<file path="src/rtl/main_unit.sv">
// main_unit: button-stepped six-state control unit with 8-bit data register
// and a free-running 4-digit display scan. Rev 1.0
`default_nettype none

module main_unit #(
  parameter int DEB_CYCLES = 16,
  parameter int SCAN_DIV   = 16
) (
  input  logic       clk,
  input  logic       rst,
  input  logic       count,
  input  logic [7:0] U,
  output logic [3:0] a,
  output logic [1:0] state,
  output logic [7:0] C_to_print,
  output logic [2:0] state_to_print
);

  typedef enum logic [2:0] {
    N0 = 3'd0,
    N1 = 3'd1,
    N2 = 3'd2,
    N3 = 3'd3,
    N4 = 3'd4,
    N5 = 3'd5
  } fsm_t;

  localparam logic [7:0] DEB_LAST = 8'(DEB_CYCLES - 1);
  localparam logic [7:0] DEB_SAT  = 8'(DEB_CYCLES);
  localparam int         PW       = (SCAN_DIV > 1) ? $clog2(SCAN_DIV) : 1;
  localparam logic [PW-1:0] PRESC_LAST = PW'(SCAN_DIV - 1);

  logic [7:0]    dc;
  logic          step;
  fsm_t          fsm;
  logic [7:0]    c_reg;
  logic [PW-1:0] presc;

  // Saturating at DEB_CYCLES keeps dc off DEB_LAST until count drops, so a
  // long press yields exactly one step and one low sample re-arms it.
  assign step = count && (dc == DEB_LAST);

  always_ff @(posedge clk) begin
    if (rst || !count) begin
      dc <= 8'd0;
    end else if (dc < DEB_SAT) begin
      dc <= dc + 8'd1;
    end
  end

  always_ff @(posedge clk) begin
    if (rst) begin
      fsm   <= N0;
      c_reg <= 8'h00;
    end else if (step) begin
      case (fsm)
        N0: begin
          c_reg <= U;
          fsm   <= U[0] ? N0 : N2;
        end
        N1: begin
          c_reg <= c_reg + U;
          fsm   <= U[4] ? N1 : N3;
        end
        N2: begin
          c_reg <= c_reg ^ U;
          fsm   <= U[7] ? N2 : N1;
        end
        N3: begin
          c_reg <= c_reg - U;
          fsm   <= U[5] ? N4 : N3;
        end
        N4: begin
          c_reg <= {c_reg[6:0], c_reg[7]};
          fsm   <= N5;
        end
        N5: begin
          c_reg <= c_reg & U;
          fsm   <= U[3] ? N0 : N5;
        end
        default: fsm <= N0;
      endcase
    end
  end

  always_ff @(posedge clk) begin
    if (rst) begin
      presc <= '0;
      state <= 2'd0;
    end else if (presc == PRESC_LAST) begin
      presc <= '0;
      state <= state + 2'd1;
    end else begin
      presc <= presc + 1'b1;
    end
  end

  assign a              = ~(4'b0001 << state);
  assign C_to_print     = c_reg;
  assign state_to_print = fsm;

endmodule

`default_nettype wire

</file>
<file path="config.mk">
export PLATFORM = asap7
export DESIGN_NAME = main_unit
export DESIGN_NICKNAME = d
export VERILOG_FILES = /design/src/rtl/main_unit.sv
export SDC_FILE = /design/constraint.sdc
export NUM_CORES = 1
export LEC_CHECK = 0
export BUFFER_PORTS_ARGS = -buffer_cell BUFx2_ASAP7_75t_R
export CORE_MARGIN = 1
export CORE_UTILIZATION = 57
export CORNER = BC
export DETAILED_ROUTE_END_ITERATION = 10
export PLACE_DENSITY = 0.79
export REMOVE_ABC_BUFFERS = 1
export SLEW_MARGIN = 20
export SYNTH_ARGS = -nofsm -noshare
export SYNTH_HDL_FRONTEND = slang
export SYNTH_SLANG_ARGS = --single-unit
</file>
<file path="constraint.sdc">
# times in ps, capacitances in fF
create_clock -name clk -period 345 [get_ports clk]
set_input_delay 69 -clock clk [delete_from_list [all_inputs] [get_ports clk]]
set_output_delay 69 -clock clk [all_outputs]
set_load 10 [all_outputs]
</file>
==> results_dict.tcl <==
set metrics [dict create \
    status "complete, no violations" \
    yosysTopAreaCellShare 0.221 \
    layout-drive-gt1-share 0.452 \
    area_growth_syn_to_layout_pct 9.16 \
    vias_per_cell 7.48 \
    worstSetupStartpoint "state_to_print[2]" \
    hold_buffers 0 \
    drtPass1Iterations 4 \
    hpwl_um 486 \
    cp-end-kind "flip-flop" \
    placed_cell_area_um2 35.3 \
    p_leak_nw 25.5 \
    tightest_slew_ps 97.0 \
    row_count 27 \
    finalCritPeriodShare 0.842 \
    hold_class "reg2reg" \
    drv_slew 0 \
    fin_area_um2 36.0 \
    syn_area_um2 33.0 \
    worst_r2r_path_depth 10 \
    r2r_start "state_to_print[2]" \
    grt_max_degree 21 \
    final_hold_viol_count 0 \
    cp_max_fo 11 \
    timing.fmax_mhz 3440 \
    synthFlopType "DFFHQNx1" \
    via_count 2589 \
    synth_cells 274 \
    drv_cap 0 \
    synth_area_leader_cell "DFFHQNx1" \
    wl_m2_um 248 \
    crit_path_start_kind "flip-flop" \
    grt_overflow 0 \
    post-cts-setup-buffers 0 \
    antenna_cells 0 \
    grt_pass1_wl_um 1040 \
    finalCriticalPeriod_ps 290 \
    yosysMostFrequentCell "AO21x1" \
    clk_root_buffer_cell "BUFx2" \
    grt_pass1_vias 2189 \
    finalSetupTns_ps 0 \
    numCtsBuffers 3 \
    synth_warnings 1 \
    worstSetupPathType "reg2reg" \
    worstPathRequired_ps 376 \
    clk_latency_ps 39 \
    clk_path_buf_depth 2 \
    powerDensity_nw_per_um2 6990 \
    route.detailed.drc 0 \
    port_buffers 27 \
    synth_seq_cells 25 \
    yosysUniqueCellTypes 42 \
    yosysSeqAreaShare 0.221 \
    fp.dieW_um 9.60 \
    synthTopCellsByCount "34 x AO21x1, 25 x DFFHQNx1, 24 x INVx1" \
    drtIter0Drc 73 \
    start_util 0.598 \
    grt_util_all_layers 0.0909 \
    wl_per_cell_um 1.94 \
    core_um2 55.1 \
    drtAntennaViolNets 0 \
    hold_start "dc[7]" \
    top_layer "M5" \
    setup_viol 0 \
    htreeDepth 1 \
    cts_resized 0 \
    r2r_slack_ps 55 \
    wl_m3_um 331 \
    place.gp.congestion 0.512 \
    syn_area_per_cell_um2 0.120 \
    ioPinCount 28 \
    rsz0062_at_grt "false" \
    clock-sinks 25 \
    fin_skew_ps 3.51 \
    cts_tree "done" \
    worst_ir_drop_vdd_v 0.00227 \
    path_clk_slew_ps 34 \
    wl_um 672 \
    worstPathArrival_ps 322 \
    slew_headroom 0.697 \
    async_flop_share 0 \
    nNetsFinal 305 \
    crit_end "C_to_print[6]" \
    die-area_um2 92.2 \
    die_height_um 9.60 \
    wl_m4_um 77 \
    synth_area_leaders "DFFHQNx1 22%, AO21x1 9.0%, XNOR2x2 8.3%" \
    fin_worst_hold_slack_ps 38.6 \
    rr_endpoint "C_to_print[6]" \
]
==> cells in the final DEF (no fill, tap or decap), drive strengths merged, types with 4 or more instances in the layout <==
master / instances
OA211: 6
AO21: 34
AO222: 5
INV: 24
OR2: 7
BUF: 38
OAI21: 5
NAND2: 13
OA33: 4
NOR2: 14
OR4: 5
AND3: 13
OR3: 13
AND2: 24
XNOR2: 19
DFFHQN: 25
XOR2: 6
OA21: 11
==> worst min-delay path by stage <==
stage          slack, ps  depth (start not counted)  endpoint
2_1_floorplan         35                          1     dc[7]
3_3_place_gp          36                          1     dc[7]
3_5_place_dp          36                          1     dc[7]
4_1_cts               38                          1     dc[7]
5_1_grt               41                          1     dc[7]
6_report              39                          1     dc[7]
==> critical path: stages, from the launching register on <==
cell	delay [ps]
DFFHQNx1	43
INVx1	32
OA31x2	30
XNOR2x2	29
FAx1	28
MAJx2	28
MAJx2	19
AO22x1	19
MAJx2	18
XNOR2x2	21
AO31x2	15
==> area by class of cell <==
type	instances	area (µm²)
multi-input cells	205	22.8
clock buffers	4	0.656
well taps	54	1.57
fillers	306	19.1
inverters	24	1.05
repair buffers	34	2.58
flip-flops and latches	25	7.29
==> logic make-up after synthesis <==
group,count (synthesis),synth area share
compound gates,80,0.281
xor+xnor,25,0.123
fa+ha+maj,4,0.0181
buf+inv,44,0.0863
flops,25,0.221
simple gates,96,0.270
==> power by group <==
part,switching [W],internal (W)
logic,0.0000230,0.0000273
registers,0.00000148,0.000111
clock network,0.0000382,0.0000508
total,0.0000627,0.000189
==> registers in the layout (all words and copies together) (netlist names) <==
name,flops
state,2
state_to_print,3
presc,4
C_to_print,8
dc,8
==> metal layers <==
| metal | up-vias | GRT usage |
|---|---|---|
| M1 | 1002 | - |
| M3 | 183 | 0.186 |
| M4 | 11 | 0.0173 |
| M2 | 1393 | 0.211 |
| M6 | 0 | 0 |
| M7 | - | 0 |
| M5 | 0 | 0.0243 |
==> stage by stage <==
step                 util  std cells  worst slack [ps]  power, W
floorplan               -        254             -38.8  0.000155
global placement    0.641        342              34.1  0.000166
detailed placement  0.641        342              30.8  0.000166
CTS                 0.653        346              54.9  0.000251
global route        0.653        346              45.4  0.000256
finish              0.653        346              54.6  0.000251
Power figures use the tool's default switching activity.
